This design was run with a modified .lib file in place of the original IHP SG13G2 PDK's. Gate delays, capacitances and power were changed (see the excerpt below), so these are not the results of the original IHP SG13G2. The PDK's .lef, .gds and wire RC files are unchanged.

### src/rtl/pkt_frame_fsm_if.sv
// Valid/ready stream bundle for pkt_frame_fsm: input beat channel plus framed output channel.
// master drives beats in and takes beats out; slave is the framer.
interface pkt_frame_fsm_if #(
  parameter int DATA_W = 8
);
  logic              in_valid;
  logic              in_head;
  logic              in_tail;
  logic [DATA_W-1:0] in_data;
  logic              in_ready;
  logic              out_valid;
  logic              out_ready;
  logic              out_sop;
  logic              out_eop;
  logic              out_abort;
  logic [DATA_W-1:0] out_data;

  modport master (
    output in_valid, in_head, in_tail, in_data, out_ready,
    input  in_ready, out_valid, out_sop, out_eop, out_abort, out_data
  );

  modport slave (
    input  in_valid, in_head, in_tail, in_data, out_ready,
    output in_ready, out_valid, out_sop, out_eop, out_abort, out_data
  );
endinterface

### src/rtl/pkt_frame_fsm.sv
// Packet-framing FSM: checks head/data/tail framing and length, forwards good beats through a
// one-deep output register with SOP/EOP/abort. Optional counters under PKT_FRAME_STATS_EN.
module pkt_frame_fsm #(
  parameter int DATA_W  = 8,
  parameter int LEN_W   = 4,
  parameter int MAX_LEN = 8
) (
  input  logic             clk,
  input  logic             reset,
  pkt_frame_fsm_if.slave   bus,
  output logic [2:0]       state,
  output logic [LEN_W-1:0] pkt_len,
  output logic [1:0]       err_code,
  input  logic             err_clr
`ifdef PKT_FRAME_STATS_EN
  ,
  output logic [15:0]      pkt_cnt,
  output logic [15:0]      drop_cnt
`endif
);

  typedef enum logic [2:0] {
    S_IDLE = 3'd0,
    S_HEAD = 3'd1,
    S_DATA = 3'd2,
    S_TAIL = 3'd3,
    S_ERR  = 3'd4
  } state_t;

  localparam logic [LEN_W-1:0] LAST_CNT = LEN_W'(MAX_LEN - 1);

  state_t           cur_state, nxt_state;
  logic [LEN_W-1:0] count_q, count_d;
  logic [LEN_W-1:0] len_d;
  logic [1:0]       err_d;
  logic [1:0]       new_err;
  logic             accept;
  logic             fwd, f_sop, f_eop, f_abort;
  logic             drop, good;

  assign bus.in_ready = !bus.out_valid | bus.out_ready;
  assign accept       = bus.in_valid & bus.in_ready;
  assign state        = cur_state;

  always_comb begin
    nxt_state = cur_state;
    count_d   = count_q;
    len_d     = pkt_len;
    new_err   = 2'd0;
    fwd       = 1'b0;
    f_sop     = 1'b0;
    f_eop     = 1'b0;
    f_abort   = 1'b0;
    drop      = 1'b0;
    good      = 1'b0;
    case (cur_state)
      S_IDLE, S_TAIL, S_ERR: begin
        if (accept) begin
          if (bus.in_head) begin
            fwd   = 1'b1;
            f_sop = 1'b1;
            if (bus.in_tail) begin
              nxt_state = S_TAIL;
              f_eop     = 1'b1;
              len_d     = LEN_W'(1);
              count_d   = '0;
              good      = 1'b1;
            end else begin
              nxt_state = S_HEAD;
              count_d   = LEN_W'(1);
            end
          end else begin
            drop = 1'b1;
            // ERR swallows stray beats silently until a tail closes the broken packet
            if (cur_state == S_ERR) begin
              if (bus.in_tail) nxt_state = S_IDLE;
            end else begin
              nxt_state = S_IDLE;
              new_err   = 2'd1;
            end
          end
        end else if (cur_state == S_TAIL) begin
          nxt_state = S_IDLE;
        end
      end
      S_HEAD, S_DATA: begin
        if (accept) begin
          fwd = 1'b1;
          if (bus.in_head) begin
            nxt_state = S_ERR;
            f_eop     = 1'b1;
            f_abort   = 1'b1;
            new_err   = 2'd2;
            count_d   = '0;
          end else if (bus.in_tail) begin
            nxt_state = S_TAIL;
            f_eop     = 1'b1;
            len_d     = count_q + LEN_W'(1);
            count_d   = '0;
            good      = 1'b1;
          end else if (count_q == LAST_CNT) begin
            nxt_state = S_ERR;
            f_eop     = 1'b1;
            f_abort   = 1'b1;
            new_err   = 2'd3;
            count_d   = '0;
          end else begin
            nxt_state = S_DATA;
            count_d   = count_q + LEN_W'(1);
          end
        end
      end
      default: nxt_state = S_IDLE;
    endcase

    // first error is sticky, but a clear in the same cycle lets the new error in
    if (new_err != 2'd0 && (err_code == 2'd0 || err_clr)) err_d = new_err;
    else if (err_clr)                                      err_d = 2'd0;
    else                                                   err_d = err_code;
  end

  always_ff @(posedge clk or posedge reset) begin
    if (reset) begin
      cur_state     <= S_IDLE;
      count_q       <= '0;
      pkt_len       <= '0;
      err_code      <= 2'd0;
      bus.out_valid <= 1'b0;
      bus.out_sop   <= 1'b0;
      bus.out_eop   <= 1'b0;
      bus.out_abort <= 1'b0;
      bus.out_data  <= '0;
    end else begin
      cur_state <= nxt_state;
      count_q   <= count_d;
      pkt_len   <= len_d;
      err_code  <= err_d;
      if (fwd) begin
        bus.out_valid <= 1'b1;
        bus.out_sop   <= f_sop;
        bus.out_eop   <= f_eop;
        bus.out_abort <= f_abort;
        bus.out_data  <= bus.in_data;
      end else if (bus.out_ready) begin
        bus.out_valid <= 1'b0;
      end
    end
  end

`ifdef PKT_FRAME_STATS_EN
  always_ff @(posedge clk or posedge reset) begin
    if (reset) begin
      pkt_cnt  <= '0;
      drop_cnt <= '0;
    end else if (err_clr) begin
      pkt_cnt  <= '0;
      drop_cnt <= '0;
    end else begin
      if (good && pkt_cnt != 16'hFFFF)                          pkt_cnt  <= pkt_cnt + 16'd1;
      if ((drop || (fwd && f_abort)) && drop_cnt != 16'hFFFF)   drop_cnt <= drop_cnt + 16'd1;
    end
  end
`endif

endmodule
### src/flat_wrapper.sv
// flat-port wrapper written by rule: the top's interface ports become plain ports
module pkt_frame_fsm_flat 
#(
  parameter int DATA_W  = 8,
  parameter int LEN_W   = 4,
  parameter int MAX_LEN = 8
)
  (clk, reset, state, pkt_len, err_code, err_clr, bus_in_valid, bus_in_head, bus_in_tail, bus_in_data, bus_out_ready, bus_in_ready, bus_out_valid, bus_out_sop, bus_out_eop, bus_out_abort, bus_out_data);
  pkt_frame_fsm_if #(.DATA_W(DATA_W)) bus_i ();
  input  logic clk;
  input  logic reset;
  output logic [2:0] state;
  output logic [LEN_W-1:0] pkt_len;
  output logic [1:0] err_code;
  input  logic err_clr;
  input wire logic [$bits(bus_i.in_valid)-1:0] bus_in_valid;
  input wire logic [$bits(bus_i.in_head)-1:0] bus_in_head;
  input wire logic [$bits(bus_i.in_tail)-1:0] bus_in_tail;
  input wire logic [$bits(bus_i.in_data)-1:0] bus_in_data;
  input wire logic [$bits(bus_i.out_ready)-1:0] bus_out_ready;
  output wire logic [$bits(bus_i.in_ready)-1:0] bus_in_ready;
  output wire logic [$bits(bus_i.out_valid)-1:0] bus_out_valid;
  output wire logic [$bits(bus_i.out_sop)-1:0] bus_out_sop;
  output wire logic [$bits(bus_i.out_eop)-1:0] bus_out_eop;
  output wire logic [$bits(bus_i.out_abort)-1:0] bus_out_abort;
  output wire logic [$bits(bus_i.out_data)-1:0] bus_out_data;
  assign bus_i.in_valid = bus_in_valid;
  assign bus_i.in_head = bus_in_head;
  assign bus_i.in_tail = bus_in_tail;
  assign bus_i.in_data = bus_in_data;
  assign bus_i.out_ready = bus_out_ready;
  assign bus_in_ready = bus_i.in_ready;
  assign bus_out_valid = bus_i.out_valid;
  assign bus_out_sop = bus_i.out_sop;
  assign bus_out_eop = bus_i.out_eop;
  assign bus_out_abort = bus_i.out_abort;
  assign bus_out_data = bus_i.out_data;
  pkt_frame_fsm #(.DATA_W(DATA_W), .LEN_W(LEN_W), .MAX_LEN(MAX_LEN)) u_core (.clk(clk), .reset(reset), .bus(bus_i), .state(state), .pkt_len(pkt_len), .err_code(err_code), .err_clr(err_clr));
endmodule
### config.mk
export PLATFORM = ihp-sg13g2
export DESIGN_NAME = pkt_frame_fsm_flat
export DESIGN_NICKNAME = d
export VERILOG_FILES = /design/src/rtl/pkt_frame_fsm_if.sv /design/src/rtl/pkt_frame_fsm.sv /design/src/flat_wrapper.sv
export SDC_FILE = /design/constraint.sdc
export NUM_CORES = 1
export LEC_CHECK = 0
export BUFFER_PORTS_ARGS = -buffer_cell sg13g2_buf_1
export CAP_MARGIN = 30
export CORE_ASPECT_RATIO = 0.8
export CORE_UTILIZATION = 35
export CTS_CLUSTER_SIZE = 5
export DETAILED_ROUTE_END_ITERATION = 12
export GPL_ROUTABILITY_DRIVEN = 1
export GPL_TIMING_DRIVEN = 0
export LIB_FILES = /design/modified/sg13g2_stdcell_typ_1p20V_25C.lib
export SYNTH_ARGS = -nofsm -noshare
export SYNTH_HDL_FRONTEND = slang
export SYNTH_SLANG_ARGS = --single-unit
export TNS_END_PERCENT = 100
### constraint.sdc
create_clock -name clk -period 1.7 [get_ports clk]
set_clock_uncertainty 0.15 [all_clocks]
set_input_delay 0.255 -clock clk [delete_from_list [all_inputs] [get_ports clk]]
set_output_delay 0.255 -clock clk [all_outputs]
set_load 0.1 [all_outputs]
### ihp-sg13g2_excerpts/config.mk
# Excerpt of ihp-sg13g2/config.mk
# The design's config.mk overrides what is set with ?=.
export DONT_USE_CELLS += \
sg13g2_lgcp_1 \
sg13g2_sighold \
sg13g2_slgcp_1 \
sg13g2_dfrbp_2
export IO_PLACER_V ?= Metal2
export IO_PLACER_H ?= Metal3
export CORE_MARGIN ?= 17.5
export PLACE_DENSITY ?= 0.65
export MIN_ROUTING_LAYER    ?= Metal2
export MAX_ROUTING_LAYER    ?= Metal5
### ihp-sg13g2_excerpts/tech.lef
# Excerpt of ihp-sg13g2/lef/sg13g2_tech.lef
LAYER Metal2
  TYPE ROUTING ;
  DIRECTION VERTICAL ;
  PITCH 0.48 ;
  WIDTH 0.20 ;
END Metal2
LAYER Metal3
  TYPE ROUTING ;
  DIRECTION HORIZONTAL ;
  PITCH 0.42 ;
  WIDTH 0.20 ;
END Metal3
LAYER Metal4
  TYPE ROUTING ;
  DIRECTION VERTICAL ;
  PITCH 0.48 ;
  WIDTH 0.20 ;
END Metal4
LAYER Metal5
  TYPE ROUTING ;
  DIRECTION HORIZONTAL ;
  PITCH 0.42 ;
  WIDTH 0.20 ;
END Metal5
# Excerpt of ihp-sg13g2/lef/sg13g2_stdcell.lef
SITE CoreSite
  CLASS CORE ;
  SIZE 0.48 BY 3.78 ;
END CoreSite
### ihp-sg13g2_excerpts/setRC.tcl
# Excerpt of ihp-sg13g2/setRC.tcl
# Resistance in kohm and capacitance in pF, per um of wire. Final timing uses extracted values instead.
set_layer_rc -layer Metal2 -resistance 2.53519E-03 -capacitance 1.69121E-04
set_layer_rc -layer Metal3 -resistance 1.54329E-03 -capacitance 1.82832E-04
set_layer_rc -layer Metal4 -resistance 6.31424E-04 -capacitance 1.66454E-04
set_layer_rc -layer Metal5 -resistance 6.84051E-04 -capacitance 8.57431E-05
set_wire_rc -signal -resistance 2.07259E-03 -capacitance 1.73072E-04
set_wire_rc -clock -resistance 2.48603E-03 -capacitance 1.44812E-04
### ihp-sg13g2_excerpts/modified/cells.lib
/* modified .lib: these are not the original PDK's values */
/* Excerpt of the modified library that the flow read. Cells: for some kinds of gate, the type with
   the most total area after synthesis of run 1. Some cells of the worst setup path after layout of
   run 1 are included. Some of that path's arcs have their delay table, with only the index points
   near the path's slews and loads. Of an arc's conditions, only those that set its delay on the
   path are kept. Further tables are examples, with their first few index points only. Everything
   else is left out. */
/* /design/modified/sg13g2_stdcell_typ_1p20V_25C.lib (modified) */
library (sg13g2_stdcell_typ_1p20V_25C) {
  delay_model : table_lookup;
  capacitive_load_unit (1,pf);
  leakage_power_unit : "1pW";
  time_unit : "1ns";
  voltage_unit : "1V";
  input_threshold_pct_fall : 50;
  input_threshold_pct_rise : 50;
  nom_voltage : 1.2;
  output_threshold_pct_fall : 50;
  output_threshold_pct_rise : 50;
  slew_lower_threshold_pct_fall : 20;
  slew_lower_threshold_pct_rise : 20;
  slew_upper_threshold_pct_fall : 80;
  slew_upper_threshold_pct_rise : 80;
  power_lut_template (POWER_7x7ds1) {
    variable_1 : input_transition_time;
    variable_2 : total_output_net_capacitance;
  }
  lu_table_template (TIMING_DELAY_7x7ds1) {
    variable_1 : input_net_transition;
    variable_2 : total_output_net_capacitance;
  }
  power_lut_template (passive_POWER_7x1ds1) {
    variable_1 : input_transition_time;
  }
  cell (sg13g2_a21oi_1) {
    area : 9.072;
    cell_leakage_power : 122.49;
    pin (Y) {
      direction : "output";
      function : "!((A1*A2)+B1)";
      timing () {
        related_pin : "A1";
        timing_sense : negative_unate;
        timing_type : combinational;
        cell_fall (TIMING_DELAY_7x7ds1) {
          index_1 ("0.0186, 0.0966, 0.174");
          index_2 ("0.001, 0.0234, 0.039");
          values ( \
            "0.0497539, 0.169189, 0.249862", \
            "0.0864771, 0.222122, 0.303523", \
            "0.109452, 0.268677, 0.354607" \
          );
        }
      }
    }
    pin (A1) {
      direction : "input";
      capacitance : 0.00274267;
    }
    pin (A2) {
      direction : "input";
      capacitance : 0.00277504;
    }
    pin (B1) {
      direction : "input";
      capacitance : 0.00261924;
    }
  }
  cell (sg13g2_and2_1) {
    area : 9.072;
    cell_leakage_power : 114.216;
    pin (X) {
      direction : "output";
      function : "(A*B)";
      timing () {
        related_pin : "A";
        timing_sense : positive_unate;
        timing_type : combinational;
        cell_rise (TIMING_DELAY_7x7ds1) {
          index_1 ("0.0186, 0.0966, 0.174");
          index_2 ("0.001, 0.0234");
          values ( \
            "0.0742532, 0.151292", \
            "0.110306, 0.188434", \
            "0.133964, 0.213018" \
          );
        }
      }
    }
    pin (A) {
      direction : "input";
      capacitance : 0.00272054;
    }
    pin (B) {
      direction : "input";
      capacitance : 0.00271365;
    }
  }
  cell (sg13g2_buf_1) {
    area : 7.2576;
    pin (X) {
      direction : "output";
      function : "A";
      timing () {
        related_pin : "A";
        timing_sense : positive_unate;
        timing_type : combinational;
        cell_rise (TIMING_DELAY_7x7ds1) {
          index_1 ("0.0966, 0.174, 0.3294");
          index_2 ("0.001, 0.0234");
          values ( \
            "0.0979097, 0.176089", \
            "0.12247, 0.201519", \
            "0.156831, 0.239191" \
          );
        }
      }
    }
    pin (A) {
      direction : "input";
      capacitance : 0.00203705;
    }
  }
  cell (sg13g2_buf_8) {
    area : 23.5872;
    cell_leakage_power : 595.713;
    pin (X) {
      direction : "output";
      function : "A";
    }
    pin (A) {
      direction : "input";
      capacitance : 0.0077092;
    }
  }
  cell (sg13g2_dfrbpq_1) {
    area : 48.9888;
    cell_leakage_power : 622.83;
    pin (Q) {
      direction : "output";
      function : "IQ";
    }
    pin (CLK) {
      direction : "input";
      capacitance : 0.00218805;
      internal_power () {
        rise_power (passive_POWER_7x1ds1) {
          index_1 ("0.0186, 0.0966");
          values ( \
            "0.0112677, 0.0108737" \
          );
        }
      }
    }
    pin (D) {
      direction : "input";
      capacitance : 0.0011215;
    }
    pin (RESET_B) {
      direction : "input";
      capacitance : 0.00401846;
    }
    ff (IQ,IQN) {
      clear : "RESET_B'";
      clocked_on : "CLK";
      next_state : "D";
    }
  }
  cell (sg13g2_dfrbpq_2) {
    area : 50.8032;
    pin (Q) {
      direction : "output";
      function : "IQ";
      timing () {
        related_pin : "CLK";
        timing_sense : non_unate;
        timing_type : rising_edge;
        cell_fall (TIMING_DELAY_7x7ds1) {
          index_1 ("0.0186, 0.0966, 0.174");
          index_2 ("0.001, 0.0468, 0.078");
          values ( \
            "0.193483, 0.265836, 0.306504", \
            "0.237073, 0.309342, 0.350054", \
            "0.266438, 0.338701, 0.379419" \
          );
        }
      }
    }
    pin (CLK) {
      direction : "input";
      capacitance : 0.00219546;
    }
    pin (D) {
      direction : "input";
      capacitance : 0.00112439;
    }
    pin (RESET_B) {
      direction : "input";
      capacitance : 0.00405327;
    }
    ff (IQ,IQN) {
      clear : "RESET_B'";
      clocked_on : "CLK";
      next_state : "D";
    }
  }
  cell (sg13g2_inv_1) {
    area : 5.4432;
    cell_leakage_power : 66.7834;
    pin (Y) {
      direction : "output";
      function : "!(A)";
      timing () {
        related_pin : "A";
        timing_sense : negative_unate;
        timing_type : combinational;
        cell_rise (TIMING_DELAY_7x7ds1) {
          index_1 ("0.0186, 0.0966");
          index_2 ("0.001, 0.0234, 0.039");
          values ( \
            "0.020976, 0.0865948, 0.1307", \
            "0.0406301, 0.129927, 0.175789" \
          );
        }
      }
    }
    pin (A) {
      direction : "input";
      capacitance : 0.00263805;
    }
  }
  cell (sg13g2_mux2_1) {
    area : 18.144;
    cell_leakage_power : 182.291;
    pin (X) {
      direction : "output";
      function : "(!S*A0)+(S*A1)";
      timing () {
        related_pin : "A1";
        timing_sense : positive_unate;
        timing_type : combinational;
        cell_fall (TIMING_DELAY_7x7ds1) {
          index_1 ("0.0186, 0.0966, 0.174");
          index_2 ("0.001, 0.0234");
          values ( \
            "0.108633, 0.19238", \
            "0.144116, 0.228969", \
            "0.171023, 0.258256" \
          );
        }
      }
      internal_power () {
        related_pin : "S";
        rise_power (POWER_7x7ds1) {
          index_1 ("0.0186, 0.0966");
          index_2 ("0.001, 0.0234");
          values ( \
            "0.00835063, 0.00870078", \
            "0.0082666, 0.00859899" \
          );
        }
      }
    }
    pin (A0) {
      direction : "input";
      capacitance : 0.00289177;
    }
    pin (A1) {
      direction : "input";
      capacitance : 0.00299999;
    }
    pin (S) {
      direction : "input";
      capacitance : 0.00525232;
    }
  }
  cell (sg13g2_nand3_1) {
    area : 9.072;
    cell_leakage_power : 73.2352;
    pin (Y) {
      direction : "output";
      function : "!(A*B*C)";
      timing () {
        related_pin : "A";
        timing_sense : negative_unate;
        timing_type : combinational;
        cell_rise (TIMING_DELAY_7x7ds1) {
          index_1 ("0.0186, 0.0966");
          index_2 ("0.001, 0.0234, 0.039");
          values ( \
            "0.0253624, 0.0884933, 0.1313", \
            "0.0488013, 0.131044, 0.175227" \
          );
        }
      }
    }
    pin (A) {
      direction : "input";
      capacitance : 0.00282217;
    }
    pin (B) {
      direction : "input";
      capacitance : 0.0029493;
    }
    pin (C) {
      direction : "input";
      capacitance : 0.00291959;
    }
  }
  cell (sg13g2_nor2_1) {
    area : 7.2576;
    cell_leakage_power : 58.0465;
    pin (Y) {
      direction : "output";
      function : "!(A+B)";
    }
    pin (A) {
      direction : "input";
      capacitance : 0.00231092;
    }
    pin (B) {
      direction : "input";
      capacitance : 0.00221849;
    }
  }
  cell (sg13g2_nor2_2) {
    area : 10.8864;
    pin (Y) {
      direction : "output";
      function : "!(A+B)";
      timing () {
        related_pin : "A";
        timing_sense : negative_unate;
        timing_type : combinational;
        cell_rise (TIMING_DELAY_7x7ds1) {
          index_1 ("0.0966, 0.174");
          index_2 ("0.001, 0.0234, 0.039");
          values ( \
            "0.0934649, 0.203978, 0.272746", \
            "0.11114, 0.239488, 0.312267" \
          );
        }
      }
    }
    pin (A) {
      direction : "input";
      capacitance : 0.00441052;
    }
    pin (B) {
      direction : "input";
      capacitance : 0.00425928;
    }
  }
  cell (sg13g2_o21ai_1) {
    area : 9.072;
    cell_leakage_power : 86.1152;
    pin (Y) {
      direction : "output";
      function : "!((A1+A2)*B1)";
      timing () {
        related_pin : "A1";
        timing_sense : negative_unate;
        timing_type : combinational;
        cell_rise (TIMING_DELAY_7x7ds1) {
          index_1 ("0.0186, 0.0966");
          index_2 ("0.001, 0.0234");
          values ( \
            "0.0675099, 0.225863", \
            "0.0963018, 0.258592" \
          );
        }
      }
      internal_power () {
        related_pin : "B1";
        rise_power (POWER_7x7ds1) {
          index_1 ("0.0186, 0.0966");
          index_2 ("0.001, 0.0234, 0.039");
          values ( \
            "0.00224398, 0.00292447, 0.00291437", \
            "0.00204077, 0.00261173, 0.00266336" \
          );
        }
      }
    }
    pin (A1) {
      direction : "input";
      capacitance : 0.00289953;
    }
    pin (A2) {
      direction : "input";
      capacitance : 0.00287292;
    }
    pin (B1) {
      direction : "input";
      capacitance : 0.00276028;
    }
  }
  cell (sg13g2_or2_1) {
    area : 9.072;
    cell_leakage_power : 85.0223;
    pin (X) {
      direction : "output";
      function : "(A+B)";
      timing () {
        related_pin : "A";
        timing_sense : positive_unate;
        timing_type : combinational;
        cell_rise (TIMING_DELAY_7x7ds1) {
          index_1 ("0.0186, 0.0966, 0.174");
          index_2 ("0.001, 0.0234, 0.039");
          values ( \
            "0.0614397, 0.133352, 0.180694", \
            "0.101948, 0.174431, 0.22183", \
            "0.128072, 0.201502, 0.248857" \
          );
        }
      }
    }
    pin (A) {
      direction : "input";
      capacitance : 0.00212313;
    }
    pin (B) {
      direction : "input";
      capacitance : 0.00197552;
    }
  }
  cell (sg13g2_xnor2_1) {
    area : 14.5152;
    cell_leakage_power : 188.924;
    pin (Y) {
      direction : "output";
      function : "!(A^B)";
      timing () {
        related_pin : "B";
        timing_sense : positive_unate;
        timing_type : combinational;
        when : "A";
        cell_fall (TIMING_DELAY_7x7ds1) {
          index_1 ("0.0186, 0.0966");
          index_2 ("0.001, 0.0234, 0.039");
          values ( \
            "0.133808, 0.303533, 0.42187", \
            "0.193362, 0.367575, 0.486321" \
          );
        }
      }
    }
    pin (A) {
      direction : "input";
      capacitance : 0.00556557;
    }
    pin (B) {
      direction : "input";
      capacitance : 0.00503743;
    }
  }
}
Results with the modified .lib:
* The excerpt's cells in the synthesized netlist of run 1 *
cells by type
  cell                           count  area (µm²)
  dfrbpq_1                       25     1224.7
  mux2_1                         12     217.7
  o21ai_1                        19     172.4
  nand3_1                        8      72.6
  a21oi_1                        7      63.5
  xnor2_1                        4      58.1
  buf_8                          2      47.2
  nor2_1                         6      43.5
  inv_1                          7      38.1
  and2_1                         4      36.3
  or2_1                          3      27.2
  nor2_2                         2      21.8
  buf_1                          1      7.3
  types not in the excerpt (17)  31     373.7
  total                          131    2404.0

* Slew, load and delay along the final worst setup path of run 1 *
With extracted wires. A load is pins plus wire; the timer also models wire resistance, so a delay can differ from the table's value at that load.

launch
  path type = reg-to-reg
  clock arrival at the launching flip-flop = 0.2241 ns

arc by arc
  cell      arc     transitions  input wire delay (ns)  input slew (ns)  output load (pF)  arc delay (ns)
  dfrbpq_2  CLK->Q  rise->fall   0.0000                 0.0549           0.0177            0.2401
  buf_16    A->X    fall->fall   0.0001                 0.0462           0.0357            0.0972
  xnor2_1   B->Y    fall->fall   0.0005                 0.0275           0.0088            0.2002
  buf_2     A->X    fall->fall   0.0001                 0.1302           0.0127            0.1461
  buf_1     A->X    fall->fall   0.0002                 0.0413           0.0246            0.1420
  nor2_2    A->Y    fall->rise   0.0002                 0.0973           0.0212            0.1934
  buf_1     A->X    rise->rise   0.0002                 0.1794           0.0094            0.1535
  a21oi_1   A1->Y   rise->fall   0.0001                 0.0605           0.0082            0.1107
  mux2_1    A1->X   fall->fall   0.0001                 0.0887           0.0027            0.1469

end of the path
  arrival time = 1.6557 ns
  required time = 1.6372 ns
  path slack = -0.0185 ns

Results with the modified .lib:
==> results of run 1 <==
-- worst max-delay path, stage by stage (launching register included) --
cell and delay [ns]:
dfrbpq_2 0.24, buf_16 0.10, xnor2_1 0.20, buf_2 0.15, buf_1 0.14, nor2_2 0.19
buf_1 0.15, a21oi_1 0.11, mux2_1 0.15
-- state kept, by name, indices dropped and copies added, names as in the netlist, 2 cells and up --
| name | count |
|---|---|
| u_core.err_code | 2 |
| u_core.pkt_len | 4 |
| u_core.count_q | 4 |
| u_core.bus.out_data | 8 |
| u_core.state | 3 |
-- logic make-up after synthesis --
| group | synth area share, % |
|---|---|
| xor+xnor | 2.415 |
| simple gates | 18.49 |
| buf+inv | 6.944 |
| compound gates | 11.32 |
| mux | 9.887 |
| flops | 50.94 |
-- metrics by stage --
| stage | utilization (%) | cells | worst slack (ns) | power [uW] | setup TNS, ns |
|---|---|---|---|---|---|
| 4_1_cts | 42.98 | 184 | 0.01201 | 2846 | 0 |
| 3_5_place_dp | 41.12 | 174 | -0.2406 | 2600 | -1.658 |
| 5_1_grt | 44.19 | 192 | -0.08482 | 3007 | -0.2638 |
| 3_3_place_gp | 40.24 | 166 | -0.06665 | 2568 | -0.6164 |
| 2_1_floorplan | - | 131 | -0.1912 | 2377 | -2.697 |
| 6_report | 44.19 | 192 | -0.01854 | 2873 | -0.01854 |
-- cell usage in the layout (no fill, tap or decap), types with 6 or more instances in the layout --
| cell | count |
|---|---|
| buf_1 | 51 |
| dfrbpq_1 | 22 |
| o21ai_1 | 19 |
| mux2_1 | 12 |
| nand3_1 | 8 |
| nand2b_1 | 7 |
| buf_4 | 7 |
| a21oi_1 | 7 |
| inv_1 | 7 |
| nor2_1 | 6 |
-- layer usage --
metal	global-route usage [%]	part of all wire, %	vias to the layer above	routed length [um]
Metal5	0	0	-	0
Metal4	0	2.7	0	125
Metal2	11.83	53	531	2496
Metal1	-	-	601	-
Metal3	7.544	44	24	2078
-- where the power goes --
part | internal (uW) | switching (uW)
combinational | 374 | 1070
clock | 113 | 110
sequential | 1130 | 71.4
-- area by class of cell --
class	count	area [um^2]
Timing Repair Buffer	53	404.6
Sequential cell	25	1230
Multi-Input combinational cell	93	1023
Fill cell	405	3694
Clock buffer	8	99.79
Inverter	7	38.10
Buffer	6	128.8
-- timing repair --
item / CTS / global route
setup buffers: 2 / 8
setup endpoints to repair: 8 / 14
hold buffers: 0 / 0
resized for setup: 3 / 2
pin swaps: 0 / 6
-- worst min path at each step --
stage,from,end
after detailed placement,u_core.bus.out_eop,u_core.bus.out_eop
after global placement,u_core.bus.out_abort,u_core.bus.out_abort
after global routing,bus_in_data[5],u_core.bus.out_data[5]
after floorplan,u_core.count_q[3],u_core.count_q[3]
after CTS,bus_in_data[5],u_core.bus.out_data[5]
final,bus_in_head,u_core.state[1]
==> impl_results.md, run 1 <==
* Worst setup path class: register to register
* Worst setup path startpoint: u_core.state[1]
* Outcome: finished, violations left
* Largest net degree at the start of global routing at 9
* Total track usage at 4.736%
* Max-fanout violation count at 0
* Post-synth net total at 146
* Violated checks: negative setup slack
* Final setup vio count at 1
* Worst slew pin tran at 0.5048 ns
* Post-synth top cells: dfrbpq_1 (25), o21ai_1 (19), mux2_1 (12)
* CTS tree: built
* Achievable Freq at 581.9 MHz
* Drt total wl at 4699 um
* Critical path arrival at about 1.7 ns
* Yosys warns at 1
* Share of post-route cells with drive strength above 1 at a little over an eighth
* Final period utilization at 101.1%
* Die area at 13930 um^2
* Max-cap viol count at 0
* Slew Viols, Final at 0
* Design Area, Final at 2925 um^2
* Synth Register Bits at 25
* Synth top area cells: dfrbpq_1 (51%), mux2_1 (9.1%), o21ai_1 (7.2%)
* Syn_area_per_cell at ~18 um^2
* Vias in the first global route at about 1200
* CTS sink cnt at 25
* R2r setup slk at -0.02 ns
* Worst Setup End Kind: register
* Floorplan row count at 19
* Synthesized instance count at 131
* Via-to-Cell Ratio at ~6.0
* Hold slack at 0.09375 ns
* First-pass GRT wire length at 7459 um
* WP data required at approximately 1.6 ns
* Clock Latency Late Sink at ~0.22 ns
* FF-to-FF Start: u_core.state[1]
* DRC at 0
* Peak VDD IR at 6654 uV
* Static Leak at about 0.17 uW
* Routability congestion estimate from global placement at 0.4828
* Final net count at 206
* ANT nets after route at 0
* Detailed Route Iter0 Violations at 119
* TritonRoute pass-1 iters at 4
* Most common cell in the synthesized netlist: dfrbpq_1
* Yosys top cell by area: dfrbpq_1
* Crit start category: register
* Crit path to: u_core.count_q[0]
* Io pins at 37
* Hold crit path type: input port to register
* Post-synth top area share at 50.94%
* H-Tree Level Count at 2
* Hpwl dp at 3573 um
* Slew Limit Headroom at 79.87%
* Tmin final at about 1.7 ns
* Hold Fails Final Rpt at 0
* Number of port buffers at 35
* Via count at between 1000 and 1500
* CTS Buf Count at 5
* Clock transition at path regs at 0.05 ns
* Max clock buf depth at 2
* CTS root buffer: buf_4
* Die X at 127.7 um
* Die height at 109.1 um
* Placed cell area at 2722 um^2
* Critical R2R Capture: u_core.count_q[0]
* WL/cell at 24.47 um
* Synthesized cell area at 2404 um^2
* Antenna violations before repair at 0
* Seq/Total Area, Yosys at a little over 50%
* Main synth FF type: dfrbpq_1
* ANT cells at 0
* Maximum fanout along the worst path at 8
* Distinct cells, synth at 30
* Worst hold path depth at 3
* Pwr Density at 982.2 nW/um^2
* Total gr overflow at 0
* R2R depth at 8
* Core area at 6619 um^2
* P&R area growth vs syn at 21.66%
* Final WS setup at -0.01854 ns
* Starting Density at between 30% and 40%
* TAP cells at 0
No activity file was read; power rests on OpenSTA's default activity.
==> run 2, diff against run 1 <==
CAP_MARGIN = 40   (was 30)
CTS_CLUSTER_DIAMETER = 80   (was unset)
clock period = 1.6 ns   (was 1.7 ns; I/O delays follow)
Results with the modified .lib:
==> run 2 against run 1 <==
Net effect: the run still ends with negative setup slack unresolved; setup slack worse by 0.025 ns; routed wire length up 8.2%; hold slack worse by 0.013 ns; combinational power is 12% higher; count of clock-buffer cells in the layout unchanged; critical path depth unchanged; final cell count increased by 7.8%; sequential power grew 7%; fmax grew 4.6%; via count is 8.9% higher; core utilization rose by 2.4 points; critical path type unchanged; highest routed layer is now Metal5.
==> impl_results.md, run 2 (synthesis gave the netlist of run 1 again) <==
* Dpl ws at -0.3387 ns (-0.09813 ns)
* H-Tree Level Count at 2 (unchanged)
* Placed cell area at 2727 um^2 (+0.20%)
* Largest registers: u_core.bus.out_data x8, u_core.count_q x4, u_core.pkt_len x4
* Critical path arrival at 1.58 ns (-0.08 ns)
* Tmin final at 1.643 ns (-0.07535 ns)
* Setup_tns at -0.2950 ns (-0.2765 ns)
* CTS root buffer: buf_4
* Antenna violations before repair at 0 (unchanged)
* Slew Limit Headroom at 79.87% (about the same)
* Most frequent cells in the layout: buf_1 (63), dfrbpq_1 (22), o21ai_1 (19), mux2_1 (12), nand3_1 (8)
* Largest net degree at the start of global routing at 9 (unchanged)
* Max-fanout violation count at 0 (unchanged)
* Static Leak at 0.1669 uW (-1.7%)
* Core area at 6619 um^2 (unchanged)
* Peak VDD IR at 7993 uV (+20%)
* Post-cts hold buffer count at 0 (unchanged)
* Max clock buf depth at 2 (unchanged)
* CTS Buf Count at 5 (unchanged)
* Hold Fails Final Rpt at 0 (unchanged)
* Floorplan row count at 19 (unchanged)
* Pwr Density at 1018 nW/um^2 (+3.6%)
* Total gr overflow at 0 (unchanged)
* Max-cap viol count at 0 (unchanged)
* ANT nets after route at 0 (unchanged)
* ANT cells at 0 (unchanged)
* Worst Setup End Kind: register
* RSZ-0062 raised after global routing: true
* Clock Latency Late Sink at 0.22 ns (about the same)
* TritonRoute pass-1 iters at 4 (unchanged)
* Number of flip-flops in the largest register at 8 (unchanged)
* Total track usage at 4.854% (+0.12 points)
* Via-to-Cell Ratio at 6.082 (+1.0%)
* Most common cell after layout, fill and taps aside: buf_1
* Design Area, Final at 3081 um^2 (+5.3%)
* Outcome: finished, violations left
* Hold crit path type: input port to register
* Via count at 1259 (+8.9%)
* Layout fillers at 390 (-3.7%)
* Detailed Route Iter0 Violations at 156 (+31%)
* DRC at 0 (unchanged)
* CTS sink cnt at 25 (unchanged)
* P&R area growth vs syn at 28.15%
* Maximum fanout along the worst path at 8 (unchanged)
* Final period utilization at 102.7% (+1.6 points)
* Final setup vio count at 9 (+8)
* Worst setup path class: register to register
* WL/cell at 24.55 um (+0.31%)
* Number of port buffers at 35 (unchanged)
* Worst slew pin tran at 0.5048 ns (+0.00001884 ns)
* Die area at 13930 um^2 (unchanged)
* Crit start category: register
* Biggest register: u_core.bus.out_data
* Die X at 127.7 um (unchanged)
* Vias in the first global route at 1227 (+5.2%)
* CTS tree: built
* Io pins at 37 (unchanged)
* Slew Viols, Final at 0 (unchanged)
* First-pass GRT wire length at 7610 um (+2.0%)
* Final net count at 221 (+7.3%)
* Drt total wl at 5082 um (+8.2%)
* Violated checks: negative setup slack
* Tot Pwr at 3136 uW (+9.2%)
* Clock transition at path regs at 0.05 ns (about the same)
* Achievable Freq at 608.6 MHz (+4.6%)
* Share of post-route cells with drive strength above 1 at 14.49% (+0.95 points)
* Hpwl dp at 3621 um (+1.3%)
* Die height at 109.1 um (unchanged)
* Starting Density at 36.32% (unchanged)
* Final WS setup at -0.04319 ns (-0.02465 ns)
* WP data required at 1.54 ns (-0.10 ns)
* TAP cells at 0 (unchanged)
* Routability congestion estimate from global placement at 0.4732 (-2.0%)
-- run 2: path summary, 6_finish.rpt --
check / startpoint / end / slack [ns] / cells past startpoint
worst min register to register: u_core.bus.out_eop / u_core.bus.out_eop / 0.18 / 2
max in group asynchronous: reset / u_core.bus.out_abort / 0.66 / 4
worst max register to register: u_core.state[0] / u_core.count_q[0] / -0.04 / 8
worst min-delay path: bus_in_data[3] / u_core.bus.out_data[3] / 0.08 / 2
min in group asynchronous: reset / u_core.count_q[1] / 0.30 / 3
worst max-delay path: u_core.state[0] / u_core.count_q[0] / -0.04 / 8
-- run 2: where the power goes --
part	internal (uW)	switching [uW]
clock network	120	116
logic	452	1170
registers	1200	79.4
total	1770	1360
-- run 2: routing by layer --
layer	track usage, %	routed length, um	vias up	part of all wire, %
Metal5	0	24	-	0.47
Metal4	0.2319	345	6	6.8
Metal3	8.039	2231	59	44
Metal2	11.50	2480	567	49
Metal1	-	-	627	-
-- run 2: critical path: stages, from the launching register on --
cell,delay (ns)
dfrbpq_2,0.23
buf_8,0.09
buf_1,0.09
o21ai_1,0.14
nand3_1,0.22
nor2_2,0.18
buf_8,0.14
buf_16,0.09
mux2_1,0.17
-- run 2: through the flow --
stage	utilization, %	std cells	hold slack (ns)
floorplan	-	131	0.1632
global placement	40.32	166	0.1693
detailed placement	41.20	174	0.1676
CTS	44.00	189	0.06897
global route	46.55	207	0.07185
finish	46.55	207	0.08046
-- run 2: final cells by class --
type / count / area [um^2] / share of cell area, %
multi-input cells: 93 / 1029 / 33.39
clock buffers: 8 / 99.79 / 3.239
flip-flops and latches: 25 / 1230 / 39.93
plain buffers: 6 / 128.8 / 4.181
inverters: 7 / 38.10 / 1.237
repair buffers: 68 / 555.2 / 18.02
-- run 2: repair_timing --
| action | CTS | global route |
|---|---|---|
| pin swaps | 3 | 8 |
| setup buffers | 7 | 20 |
| endpoints found under the setup margin | 14 | 19 |
| resized for setup | 7 | 3 |
| gates cloned | 0 | 0 |
